===== src/rtl/delay_path_prober_if.sv =====
// Bundle of the burst-control and result signals of delay_path_prober.
//
// Handshake: the result transfers on the rising clock edge where
// result_valid && result_ready are both high. Once raised, result_valid
// stays high and error_count/sample_count stay stable until that transfer;
// result_ready may be driven freely and has no effect while result_valid is low.
interface delay_path_prober_if #(
  parameter int CNT_W    = 16,
  parameter int SETTLE_W = 4
);
  logic                start;
  logic [CNT_W-1:0]    num_samples;
  logic [SETTLE_W-1:0] settle_cycles;
  logic                busy;
  logic                result_valid;
  logic                result_ready;
  logic [CNT_W-1:0]    error_count;
  logic [CNT_W-1:0]    sample_count;

  // Readout / control side.
  modport master (
    output start, num_samples, settle_cycles, result_ready,
    input  busy, result_valid, error_count, sample_count
  );

  // The prober itself.
  modport slave (
    input  start, num_samples, settle_cycles, result_ready,
    output busy, result_valid, error_count, sample_count
  );
endinterface


===== src/rtl/delay_path_prober.sv =====
// Launch-and-capture controller for delay-sensor chains. Each launch toggles
// the chain input, waits settle_cycles+1 cycles, then compares the registered
// chain output with the expected level. A burst of N launches yields a
// saturating mismatch count returned over a valid/ready handshake.
module delay_path_prober #(
  parameter int CNT_W     = 16,
  parameter int SETTLE_W  = 4,
  parameter int INVERTING = 0
) (
  input  logic                clk,
  input  logic                rst,
  delay_path_prober_if.slave  bus,
  output logic                launch,
  input  logic                capture,
  output logic [2:0]          dbg_state
);

  typedef enum logic [2:0] {
    S_IDLE   = 3'd0,
    S_LAUNCH = 3'd1,
    S_SETTLE = 3'd2,
    S_SAMPLE = 3'd3,
    S_DONE   = 3'd4
  } state_t;

  localparam logic INV = (INVERTING != 0);
  localparam logic [CNT_W-1:0] ONE = {{(CNT_W-1){1'b0}}, 1'b1};

  state_t              r_state;
  state_t              w_state_nxt;
  logic                r_launch;
  logic                r_capture_q;
  logic                r_busy;
  logic                r_valid;
  logic [CNT_W-1:0]    r_err;
  logic [CNT_W-1:0]    r_samp;
  logic [CNT_W-1:0]    r_n;
  logic [SETTLE_W-1:0] r_settle;
  logic [SETTLE_W-1:0] r_cnt;

  logic                w_accept;
  logic                w_mismatch;
  logic [CNT_W-1:0]    w_samp_inc;

  assign w_accept   = (r_state == S_IDLE) && bus.start && (bus.num_samples != '0);
  assign w_mismatch = r_capture_q != (r_launch ^ INV);
  assign w_samp_inc = r_samp + ONE;

  // Next-state decode for the burst sequencer.
  always_comb begin
    w_state_nxt = r_state;
    case (r_state)
      S_IDLE:   if (w_accept) w_state_nxt = S_LAUNCH;
      S_LAUNCH: w_state_nxt = S_SETTLE;
      S_SETTLE: if (r_cnt == '0) w_state_nxt = S_SAMPLE;
      S_SAMPLE: w_state_nxt = (w_samp_inc == r_n) ? S_DONE : S_LAUNCH;
      S_DONE:   if (r_valid && bus.result_ready) w_state_nxt = S_IDLE;
      default:  w_state_nxt = S_IDLE;
    endcase
  end

  // State register plus busy/valid flags registered from the next state.
  always_ff @(posedge clk or posedge rst) begin
    if (rst) begin
      r_state <= S_IDLE;
      r_busy  <= 1'b0;
      r_valid <= 1'b0;
    end else begin
      r_state <= w_state_nxt;
      r_busy  <= (w_state_nxt != S_IDLE);
      r_valid <= (w_state_nxt == S_DONE);
    end
  end

  // Datapath: capture sampling, launch toggle, settle countdown and counters.
  // capture_q has no synchronizer on purpose: the sampling window is the
  // measurement, so metastability resolves as a (counted) mismatch.
  always_ff @(posedge clk or posedge rst) begin
    if (rst) begin
      r_capture_q <= 1'b0;
      r_launch    <= 1'b0;
      r_err       <= '0;
      r_samp      <= '0;
      r_n         <= '0;
      r_settle    <= '0;
      r_cnt       <= '0;
    end else begin
      r_capture_q <= capture;
      case (r_state)
        S_IDLE: begin
          if (w_accept) begin
            r_n      <= bus.num_samples;
            r_settle <= bus.settle_cycles;
            r_err    <= '0;
            r_samp   <= '0;
          end
        end
        S_LAUNCH: begin
          // Never restored between bursts, so edge polarity keeps alternating.
          r_launch <= ~r_launch;
          r_cnt    <= r_settle;
        end
        S_SETTLE: begin
          if (r_cnt != '0) r_cnt <= r_cnt - 1'b1;
        end
        S_SAMPLE: begin
          if (w_mismatch && (r_err != '1)) r_err <= r_err + ONE;
          r_samp <= w_samp_inc;
        end
        default: ;
      endcase
    end
  end

  assign launch           = r_launch;
  assign bus.busy         = r_busy;
  assign bus.result_valid = r_valid;
  assign bus.error_count  = r_err;
  assign bus.sample_count = r_samp;
  assign dbg_state        = r_state;

endmodule

===== src/flat_wrapper.sv =====
// flat-port wrapper written by rule: the top's interface ports become plain ports
module delay_path_prober_flat 
#(
  parameter int CNT_W     = 16,
  parameter int SETTLE_W  = 4,
  parameter int INVERTING = 0
)
  (clk, rst, launch, capture, dbg_state, bus_start, bus_num_samples, bus_settle_cycles, bus_result_ready, bus_busy, bus_result_valid, bus_error_count, bus_sample_count);
  delay_path_prober_if #(.CNT_W(CNT_W), .SETTLE_W(SETTLE_W)) bus_i ();
  input  logic clk;
  input  logic rst;
  output logic launch;
  input  logic capture;
  output logic [2:0] dbg_state;
  input wire logic [$bits(bus_i.start)-1:0] bus_start;
  input wire logic [$bits(bus_i.num_samples)-1:0] bus_num_samples;
  input wire logic [$bits(bus_i.settle_cycles)-1:0] bus_settle_cycles;
  input wire logic [$bits(bus_i.result_ready)-1:0] bus_result_ready;
  output wire logic [$bits(bus_i.busy)-1:0] bus_busy;
  output wire logic [$bits(bus_i.result_valid)-1:0] bus_result_valid;
  output wire logic [$bits(bus_i.error_count)-1:0] bus_error_count;
  output wire logic [$bits(bus_i.sample_count)-1:0] bus_sample_count;
  assign bus_i.start = bus_start;
  assign bus_i.num_samples = bus_num_samples;
  assign bus_i.settle_cycles = bus_settle_cycles;
  assign bus_i.result_ready = bus_result_ready;
  assign bus_busy = bus_i.busy;
  assign bus_result_valid = bus_i.result_valid;
  assign bus_error_count = bus_i.error_count;
  assign bus_sample_count = bus_i.sample_count;
  delay_path_prober #(.CNT_W(CNT_W), .SETTLE_W(SETTLE_W), .INVERTING(INVERTING)) u_core (.clk(clk), .rst(rst), .bus(bus_i), .launch(launch), .capture(capture), .dbg_state(dbg_state));
endmodule

===== config.mk =====
export PLATFORM = ihp-sg13g2
export DESIGN_NAME = delay_path_prober_flat
export DESIGN_NICKNAME = d
export VERILOG_FILES = /design/src/rtl/delay_path_prober_if.sv /design/src/rtl/delay_path_prober.sv /design/src/flat_wrapper.sv
export SDC_FILE = /design/constraint.sdc
export NUM_CORES = 1
export LEC_CHECK = 0
export BUFFER_PORTS_ARGS = -buffer_cell sg13g2_buf_2
export CORE_UTILIZATION = 55
export CTS_CLUSTER_DIAMETER = 150
export CTS_CLUSTER_SIZE = 4
export DETAILED_ROUTE_END_ITERATION = 10
export GPL_ROUTABILITY_DRIVEN = 0
export PLACE_DENSITY = 0.86
export SKIP_CTS_REPAIR_TIMING = 1
export SKIP_LAST_GASP = 1
export SLEW_MARGIN = 10
export SYNTH_ARGS = -nofsm -noshare
export SYNTH_HDL_FRONTEND = slang
export SYNTH_SLANG_ARGS = --single-unit

===== constraint.sdc =====
create_clock -name clk -period 3.9 [get_ports clk]
set_input_delay 0.195 -clock clk [delete_from_list [all_inputs] [get_ports clk]]
set_output_delay 0.195 -clock clk [all_outputs]
set_load 0.01 [all_outputs]

==> flow_summary.json, run 1 <==
{
  "outcome": "finished, violations left",
  "failed_checks": "fanout limit",
  "p_leak_nw": 271,
  "synth_top_area_frac": 0.492,
  "n_fill_cell": 526,
  "cts.sinks": 62,
  "vias": 2966,
  "synthesis.instances": 363,
  "grt_start_max_net_pins": 17,
  "fin_crit_ns": 1.82,
  "avgSynthCellArea_um2": 17.0,
  "drt-pass1-iter-count": 4,
  "route.metal4.wl_um": 447,
  "tightest_slew_ns": 0.401,
  "grt-ovfl-total": 0,
  "hpwl_mm": 9.32,
  "crit_fanout": 7,
  "yosysTopAreaCell": "dfrbpq_1",
  "wl_metal3_mm": 5.05,
  "path_class": "reg2reg",
  "grt_pass1_wl_mm": 18.9,
  "critPathMostFrequentCell": "nand4_1",
  "finalSetupViolCount": 0,
  "drive_gt1_frac": 0.181,
  "synth_most_common_cell": "dfrbpq_1",
  "postRouteAntennaNets": 0,
  "clk_pin_slew_ns": 0.03,
  "min_path_cells": 2,
  "arrival_ns": 2.03,
  "reg2reg_depth": 6,
  "wl_mm": 11.9,
  "synth_nets": 388,
  "clock_skew_ns": 0.00515,
  "cts_tree": "built",
  "die_area_um2": 19900,
  "crit_family": "simple AND/OR/NAND/NOR gates",
  "dr.max_layer_used": "Metal4",
  "ys_warn_count": 1,
  "antenna_found_initial": 0,
  "worstSkewPairLatency_ns": 0.32,
  "ys_ff_latch": 62,
  "dr.first_iter.drc_count": 187,
  "fmax_mhz": 549,
  "drv_slew": 0,
  "grt_pass1_vias": 2967,
  "wl_metal2_mm": 6.37,
  "area_growth_pct": 16.2,
  "crit_slowest_cell": "nor4_2",
  "ys_types": 32,
  "antenna_cells": 0,
  "startpoint_type": "flop",
  "dpl.cell_count": 433,
  "portBuffers": 62,
  "hold_end": "u_core.r_settle[1]",
  "r2r_end": "u_core.dbg_state[0]",
  "whs_ns": 0.0649,
  "drc": 0,
  "setup_tns_ns": 0,
  "die_w_um": 141,
  "initial_core_util": 0.573,
  "rrSetupSlack_ns": 2.08,
  "power_switching_w": 0.000562,
  "std_cell_rows": 27,
  "finalNetCount": 478,
  "wl_per_cell_um": 26.2,
  "synthesis.area_um2": 6180,
  "ys_seq_area_frac": 0.492,
  "powerDensity_nw_per_um2": 312,
  "peakVddDrop_v": 0.00218,
  "ios": 63,
  "period_share": 0.467,
  "pwr-share-clk": 0.215,
  "instances_no_fill": 453,
  "track_usage": 0.0849,
  "tap_cells": 0,
  "power_frac_seq": 0.537,
  "clockBufferDepth": 2,
  "cts_max_level": 4,
  "rsz0062_at_grt": "no",
  "power_frac_comb": 0.248,
  "via_per_inst": 6.55,
  "cts_root_buffer": "buf_4",
  "netlist_top_cells_count": "62 x dfrbpq_1, 48 x o21ai_1, 25 x nor2_1",
  "r2r_start": "u_core.bus.sample_count[2]",
  "cts_buffers": 17,
  "slew_headroom": 0.840,
  "cellInternalPower_w": 0.00168,
  "crit_chain": "nand4_1 > nor4_2 > mux2_1 > a22oi_1 > nand4_1 > a21o_1",
  "fin_area_um2": 7180,
  "slowest_delay_ns": 0.40,
  "synth_flop_cell": "dfrbpq_1",
  "utilization": 0.666,
  "cap_violations": 0,
  "placed_area_um2": 6760,
  "finalHoldViolCount": 0,
  "dieHeight_um": 141,
  "drv_fanout": 1,
  "hp-start": "bus_settle_cycles[1]",
  "cp.required_ns": 4.11,
  "coreArea_um2": 10800,
  "worst-path-buf-inv": 0,
  "end_kind": "flop",
  "synth_area_leaders": "dfrbpq_1 49%, o21ai_1 7.0%, mux2_1 6.5%, xnor2_1 4.2%, nor2_1 2.9%",
  "min_path_type": "in2reg",
  "switching_share": 0.251
}
cells by family after synthesis:
group	synth area share
AO/OA/AOI/OAI	0.127
AND/OR/NAND/NOR	0.210
multiplexers	0.0646
XOR/XNOR	0.0681
flip-flops	0.492
buffers and inverters	0.0382
registers in the layout, indices dropped and copies added, names as in the netlist:
signal                   count
u_core.bus.busy              1
u_core.bus.error_count      16
u_core.bus.sample_count     16
u_core.dbg_state             3
u_core.launch                1
u_core.r_capture_q           1
u_core.r_cnt                 4
u_core.r_n                  16
u_core.r_settle              4
cells in the final DEF (no fill, tap or decap):
cell | Yosys | routed
buf_2 | 8 | 62
dfrbpq_1 | 62 | 62
o21ai_1 | 48 | 48
buf_1 | 9 | 27
nor2_1 | 25 | 25
nand2_1 | 23 | 23
mux2_1 | 22 | 22
nand3_1 | 18 | 18
xnor2_1 | 18 | 18
buf_8 | 1 | 16
a21oi_1 | 15 | 15
inv_1 | 11 | 13
nor2b_1 | 11 | 11
a21o_1 | 11 | 11
xor2_1 | 11 | 11
and2_1 | 9 | 9
nor4_1 | 9 | 9
nand4_1 | 9 | 9
nand2b_1 | 8 | 8
nor3_1 | 8 | 8
nand3b_1 | 7 | 7
and3_1 | 3 | 3
a221oi_1 | 3 | 3
a22oi_1 | 3 | 3
and4_1 | 2 | 2
or4_1 | 2 | 2
or2_1 | 2 | 2
nor2_2 | 1 | 1
or3_2 | 1 | 1
nor4_2 | 1 | 1
or3_1 | 1 | 1
buf_4 | 1 | 1
dlygate4sd3_1 | 0 | 1
worst max-delay path by stage:
stage,start,endpoint,slack [ns],cells past startpoint
2_1_floorplan,u_core.bus.sample_count[6],u_core.dbg_state[0],2.39,6
3_3_place_gp,u_core.bus.sample_count[2],u_core.dbg_state[0],2.15,6
3_5_place_dp,u_core.bus.sample_count[2],u_core.dbg_state[0],2.09,6
4_1_cts,u_core.bus.sample_count[2],u_core.dbg_state[0],2.09,6
5_1_grt,u_core.bus.sample_count[2],u_core.dbg_state[0],1.93,6
6_report,u_core.bus.sample_count[2],u_core.dbg_state[0],2.08,6
worst register-to-register path: stages, from the launching register on:
cell and delay (ns):
dfrbpq_1 0.24, nand4_1 0.39, nor4_2 0.40, mux2_1 0.24, a22oi_1 0.10, nand4_1 0.19, a21o_1 0.16
per-stage QoR:
| step | power (W) | setup WS (ns) |
|---|---|---|
| after floorplan | 0.00161 | 2.39 |
| after global placement | 0.00172 | 2.15 |
| after detailed placement | 0.00176 | 2.09 |
| after CTS | 0.00224 | 2.09 |
| after global routing | 0.00235 | 1.93 |
| final | 0.00224 | 2.08 |
cell type report:
class / instances / area (µm²) / share of cell area
inverter: 11 / 59.9 / 0.00834
clock inverter: 2 / 10.9 / 0.00152
clock buffer: 17 / 392 / 0.0546
multi-input combinational: 271 / 2900 / 0.405
timing repair buffer: 90 / 775 / 0.108
sequential: 62 / 3040 / 0.423
routing by layer:
layer	up-vias	GRT usage
Metal2	1376	0.222
Metal4	0	0.000937
Metal5	-	0
Metal3	87	0.128
Metal1	1503	-
power groups by stage:
stage	Sequential, W	Combinational, W	Clock [W]
6_report	0.00120	0.000556	0.000480
3_5_place_dp	0.00121	0.000548	0
4_1_cts	0.00120	0.000554	0.000486
3_3_place_gp	0.00120	0.000524	0
5_1_grt	0.00122	0.000615	0.000517
2_1_floorplan	0.00118	0.000423	0
No activity file was read; power rests on OpenSTA's default activity.
==> run 2: changes to the inputs <==
Settings changed: ABC_AREA from default to 1, CORE_UTILIZATION 55 to 50, PLACE_DENSITY 0.86 to 0.83.
Clock period 3.9 ns to 1.49 ns, I/O delays scaled along.
==> run 2 against run 1 <==
Against the previous run:
- the flow finishes with violations (fanout limit, setup timing)
- sequential cell count is the same
- worst setup slack lost 2.5 ns
- sequential power increased by 150%
- design area grew 11%
- synthesized cell count grew 7.2%
- largest cell class unchanged
- highest routed layer is now Metal5
==> flow_summary.json, run 2 <==
{
  "outcome": "finished, violations left",
  "failed_checks": "fanout limit, setup timing",
  "r2r_start": "u_core.bus.sample_count[1]",
  "ios": 63,
  "slew_headroom": 0.882,
  "avgSynthCellArea_um2": 15.0,
  "clockBufferDepth": 2,
  "final_common_cell": "buf_1",
  "ys_warn_count": 1,
  "dieHeight_um": 143,
  "wl_per_cell_um": 22.0,
  "p_leak_nw": 278,
  "cellInternalPower_w": 0.00429,
  "wl_metal3_mm": 4.82,
  "clk_pin_slew_ns": 0.03,
  "synth_top_area_frac": 0.522,
  "rsz0062_at_grt": "yes",
  "cp-startpoint": "u_core.bus.sample_count[1]",
  "ys_seq_area_frac": 0.522,
  "cap_violations": 0,
  "coreArea_um2": 11400,
  "startpoint_type": "flop",
  "ys_types": 25,
  "peakVddDrop_v": 0.00855,
  "postRouteAntennaNets": 0,
  "reg2reg_depth": 18,
  "tap_cells": 0,
  "netlist_top_cells_count": "81 x nand2_1, 62 x dfrbpq_1, 56 x inv_1",
  "initial_core_util": 0.511,
  "finalNetCount": 617,
  "synth_nets": 414,
  "fin_ws_ns": -0.456,
  "power_switching_w": 0.00139,
  "r2r_end": "u_core.bus.busy",
  "die_w_um": 143,
  "worst-path-buf-inv": 3,
  "wl_mm": 13.0,
  "hpwl_mm": 9.36,
  "synthesis.instances": 389,
  "crit_chain": "nand2_2 > nor3_2 > nand4_1 > nor3_2 > buf_1 > nand3_1 > buf_1 > buf_1 > nand2_2 > nand3_1 > nand2_1 > nand3_1 > nor2b_2 > nand2_1 > nor2b_1 > nand2b_1 > a21oi_2 > nand2_1",
  "min_path_type": "in2async",
  "crit_family": "simple AND/OR/NAND/NOR gates",
  "wl_metal2_mm": 7.08,
  "dr.first_iter.drc_count": 356,
  "cts_buffers": 17,
  "drt-pass1-iter-count": 4,
  "powerDensity_nw_per_um2": 710,
  "drv_slew": 0,
  "ys_ff_latch": 62,
  "antenna_found_initial": 0,
  "grt-ovfl-total": 0,
  "cp-endpoint": "u_core.bus.busy",
  "grt_start_max_net_pins": 17,
  "end_kind": "flop",
  "synth_area_leaders": "dfrbpq_1 52%, nand2_1 10%, o21ai_1 5.9%, inv_1 5.2%, nand3_1 4.5%",
  "worstSkewPairLatency_ns": 0.33,
  "slowest_delay_ns": 0.23,
  "grt_pass1_vias": 2990,
  "vias": 3348,
  "utilization": 0.703,
  "synth_most_common_cell": "nand2_1",
  "cp.required_ns": 1.70,
  "fmax_mhz": 514,
  "cts_tree": "built",
  "die_area_um2": 20400,
  "yosysTopAreaCell": "dfrbpq_1",
  "power_frac_comb": 0.253,
  "dr.max_layer_used": "Metal5",
  "tightest_slew_ns": 0.296,
  "crit_slowest_cell": "nand4_1",
  "grt_pass1_wl_mm": 18.5,
  "path_class": "reg2reg",
  "path_depth": 18,
  "crit_fanout": 2,
  "portBuffers": 62,
  "most-common-layout-cells": "94 x buf_1, 77 x nand2_1, 72 x buf_2, 58 x dfrbpq_1, 54 x inv_1",
  "fin_crit_ns": 1.95,
  "power_frac_seq": 0.526,
  "area_growth_pct": 37.4,
  "clock_skew_ns": 0.00330,
  "switching_share": 0.245,
  "rrSetupSlack_ns": -0.46,
  "antenna_cells": 0,
  "finalSetupViolCount": 23,
  "synthesis.area_um2": 5820,
  "arrival_ns": 2.15,
  "period_share": 1.31,
  "cts_max_level": 4,
  "track_usage": 0.0816,
  "cts_root_buffer": "buf_4",
  "finalHoldViolCount": 0,
  "route.metal4.wl_mm": 1.09,
  "cts.sinks": 62,
  "setup_tns_ns": -6.06,
  "synth_flop_cell": "dfrbpq_1",
  "drc": 0,
  "pwr-share-clk": 0.221,
  "n_fill_cell": 499,
  "std_cell_rows": 28,
  "via_per_inst": 5.66,
  "drv_fanout": 1,
  "drive_gt1_frac": 0.220
}
run 2: cell count changes in the layout (fill, tap and decap cells not counted), moves of 8 or more:
cell | previous run | this run
nand2_1 | 23 | 77
nand3_1 | 18 | 29
and2_1 | 9 | 1
nand2_2 | 0 | 12
dlygate4sd3_1 | 1 | 22
a21o_1 | 11 | 0
inv_1 | 13 | 54
buf_1 | 27 | 94
nor2b_1 | 11 | 1
mux2_1 | 22 | 6
buf_2 | 62 | 72
o21ai_1 | 48 | 38
run 2: cell families after synthesis:
kind of cell	count (synthesis)	synth area share
DFF	62	0.522
xor gates and xnor gates	16	0.0399
buffers and inverters	67	0.0674
and+or+nand+nor	179	0.259
AOI/OAI and AO/OA	59	0.0935
muxes	6	0.0187
run 2: routing by layer:
metal / global-route usage / vias up
Metal5: 0 / -
Metal4: 0.00616 / 2
Metal3: 0.117 / 158
Metal2: 0.216 / 1476
Metal1: - / 1712
run 2: worst min path at each step:
stage / from / endpoint / slack [ns]
floorplan: capture / u_core.r_capture_q / 0.11
global placement: capture / u_core.r_capture_q / 0.17
detailed placement: capture / u_core.r_capture_q / 0.17
CTS: capture / u_core.r_capture_q / -0.18
global route: rst / u_core.dbg_state[1] / 0.009
finish: rst / u_core.dbg_state[0] / 0.03
run 2: worst reg2reg max path, stage delays in order (launching register included):
cell,delay [ns]
dfrbpq_2,0.19
nand2_2,0.06
nor3_2,0.09
nand4_1,0.23
nor3_2,0.18
buf_1,0.11
nand3_1,0.11
buf_1,0.11
buf_1,0.08
nand2_2,0.04
nand3_1,0.08
nand2_1,0.06
nand3_1,0.10
nor2b_2,0.07
nand2_1,0.05
nor2b_1,0.06
nand2b_1,0.08
a21oi_2,0.08
nand2_1,0.06
run 2: per-stage QoR:
stage,cells,hold WS (ns),setup slack [ns],cell area [µm²],power [W]
finish,592,0.0254,-0.456,8000,0.00568
global route,592,0.00931,-0.628,8000,0.00598
CTS,546,-0.180,-0.316,7360,0.00556
detailed placement,527,0.166,-0.305,6960,0.00429
global placement,527,0.167,-0.177,6960,0.00423
floorplan,389,0.107,-0.276,5820,0.00380
run 2: area by class of cell:
type / count / area [µm²] / area share
Timing Repair Buffer: 193 / 1800 / 0.225
Inverter: 58 / 327 / 0.0408
Multi-Input combinational cell: 260 / 2420 / 0.303
Sequential cell: 62 / 3040 / 0.381
Clock inverter: 2 / 10.9 / 0.00136
Clock buffer: 17 / 392 / 0.0490
run 2: power groups by stage:
stage          logic [W]  clock network [W]  registers, W
3_5_place_dp     0.00129                  0       0.00300
2_1_floorplan   0.000801                  0       0.00300
3_3_place_gp     0.00124                  0       0.00299
4_1_cts          0.00130            0.00128       0.00298
5_1_grt          0.00161            0.00136       0.00302
6_report         0.00143            0.00126       0.00299
==> run 3: changes to the inputs <==
Settings changed: CORE_UTILIZATION 50 to 55, PLACE_DENSITY 0.83 to 0.87.
Clock period 1.49 ns to 1.9 ns, I/O delays scaled along.
==> run 3 against run 2 <==
Against the previous run:
- the run still ends with fanout limit, setup timing unresolved
- worst hold slack gained 0.073 ns
- wire length down 6.5%
- global-route usage grew 0.29 points
- critical path depth is 6 lower
- sequential cell count unchanged
- cell count fell by 8.6%
- first-iteration DRC count shrank 36%
- clock-buffer cell count is the same
- non-clock buffer count fell by 51
- clock skew barely moved
- sequential power fell by 21%
- critical path type unchanged
- largest cell class unchanged
- largest power group unchanged
==> flow_summary.json, run 3 (same netlist as run 2, synthesis figures left out) <==
{
  "ios": 63,
  "tap_cells": 0,
  "peakVddDrop_v": 0.00484,
  "clk_pin_slew_ns": 0.03,
  "p_leak_nw": 211,
  "std_cell_rows": 26,
  "antenna_cells": 0,
  "powerDensity_nw_per_um2": 582,
  "portBuffers": 62,
  "grt_pass1_vias": 2898,
  "cts_max_level": 4,
  "die_w_um": 138,
  "drc": 0,
  "slew_headroom": 0.861,
  "track_usage": 0.0845,
  "startpoint_type": "flop",
  "cp.required_ns": 2.11,
  "dp_slack_ns": -0.0300,
  "drv_slew": 0,
  "antenna_found_initial": 0,
  "wl_metal3_mm": 4.90,
  "die_area_um2": 19000,
  "via_per_inst": 5.88,
  "vias": 3181,
  "tightest_slew_ns": 0.349,
  "fmax_mhz": 510,
  "most-common-layout-cells": "79 x nand2_1, 65 x buf_2, 58 x dfrbpq_1, 57 x inv_1, 53 x buf_1",
  "drive_gt1_frac": 0.211,
  "final_common_cell": "nand2_1",
  "outcome": "finished, violations left",
  "postRouteAntennaNets": 0,
  "grt-ovfl-total": 0,
  "grt_pass1_wl_mm": 18.2,
  "arrival_ns": 2.17,
  "wl_metal2_mm": 6.51,
  "finalNetCount": 566,
  "drt-pass1-iter-count": 5,
  "failed_checks": "fanout limit, setup timing",
  "coreArea_um2": 10000,
  "fin_crit_ns": 1.96,
  "clock_skew_ns": 0.00302,
  "initial_core_util": 0.579,
  "wl_mm": 12.2,
  "end_kind": "flop",
  "cts_buffers": 17,
  "cts_root_buffer": "buf_4",
  "finalSetupViolCount": 19,
  "cts.sinks": 62,
  "period_share": 1.03,
  "wl_per_cell_um": 22.5,
  "dieHeight_um": 138,
  "fin_ws_ns": -0.0623,
  "grt_start_max_net_pins": 17,
  "crit_fanout": 3,
  "hpwl_mm": 8.86,
  "worstSkewPairLatency_ns": 0.33,
  "dr.first_iter.drc_count": 227,
  "route.metal4.wl_um": 718,
  "cap_violations": 0,
  "path_class": "reg2reg",
  "clockBufferDepth": 2,
  "setup_tns_ns": -0.549,
  "drv_fanout": 1,
  "area_growth_pct": 29.7,
  "min_path_type": "in2async",
  "cts_tree": "built",
  "finalHoldViolCount": 0,
  "rsz0062_at_grt": "yes"
}
-- run 3: cell types whose count changed in the layout (fill, tap and decap cells not counted), sizes merged --
cell | before | now
buf | 188 | 137
-- run 3: worst max-delay path, cell delays in order (launching register included) --
cell	delay [ns]
dfrbpq_2	0.19
nand2_2	0.08
nor3_2	0.13
nand4_1	0.18
nor3_2	0.15
nand3_1	0.17
nor3_2	0.16
nand3_1	0.20
xor2_1	0.16
xnor2_1	0.14
nand2b_1	0.12
a21oi_2	0.09
nand2_1	0.06
-- run 3: layer usage --
layer / vias to the layer above / part of all wire / global-route usage
Metal1: 1613 / - / -
Metal2: 1434 / 0.54 / 0.227
Metal3: 132 / 0.40 / 0.123
Metal4: 2 / 0.059 / 0.00171
Metal5: - / 0.0020 / 0
-- run 3: worst paths after layout --
check | slack [ns] | to | start | cells past startpoint
worst max-delay path | -0.06 | u_core.bus.busy | u_core.bus.sample_count[0] | 12
worst min-delay path | 0.1 | u_core.r_settle[1] | rst | 2
worst max register to register | -0.06 | u_core.bus.busy | u_core.bus.sample_count[0] | 12
worst min register to register | 0.30 | u_core.launch | u_core.launch | 1
max in group asynchronous | 1.27 | u_core.bus.error_count[8] | rst | 4
min in group clk | 0.15 | u_core.bus.error_count[15] | bus_start | 6
-- run 3: final cells by class --
cell class / instances / area (µm²)
clock buffers: 17 / 392
clock inverters: 2 / 10.9
fillers: 427 / 2500
inverters: 58 / 325
multi-input cells: 260 / 2410
flip-flops and latches: 62 / 3040
repair buffers: 142 / 1370
-- run 3: per-stage QoR --
step / utilization / hold WS, ns / cell area (µm²) / power, W / instances
after floorplan: - / 0.127 / 5820 / 0.00298 / 389
after global placement: 0.653 / 0.187 / 6560 / 0.00327 / 475
after detailed placement: 0.653 / 0.188 / 6560 / 0.00332 / 475
after CTS: 0.693 / -0.159 / 6970 / 0.00432 / 494
after global routing: 0.751 / 0.0941 / 7550 / 0.00463 / 541
final: 0.751 / 0.0980 / 7550 / 0.00439 / 541
-- run 3: where the power goes --
group	switching [W]	total, W	internal [W]
sequential	0.000125	0.00235	0.00222
clock	0.000357	0.000993	0.000636
combinational	0.000612	0.00106	0.000443
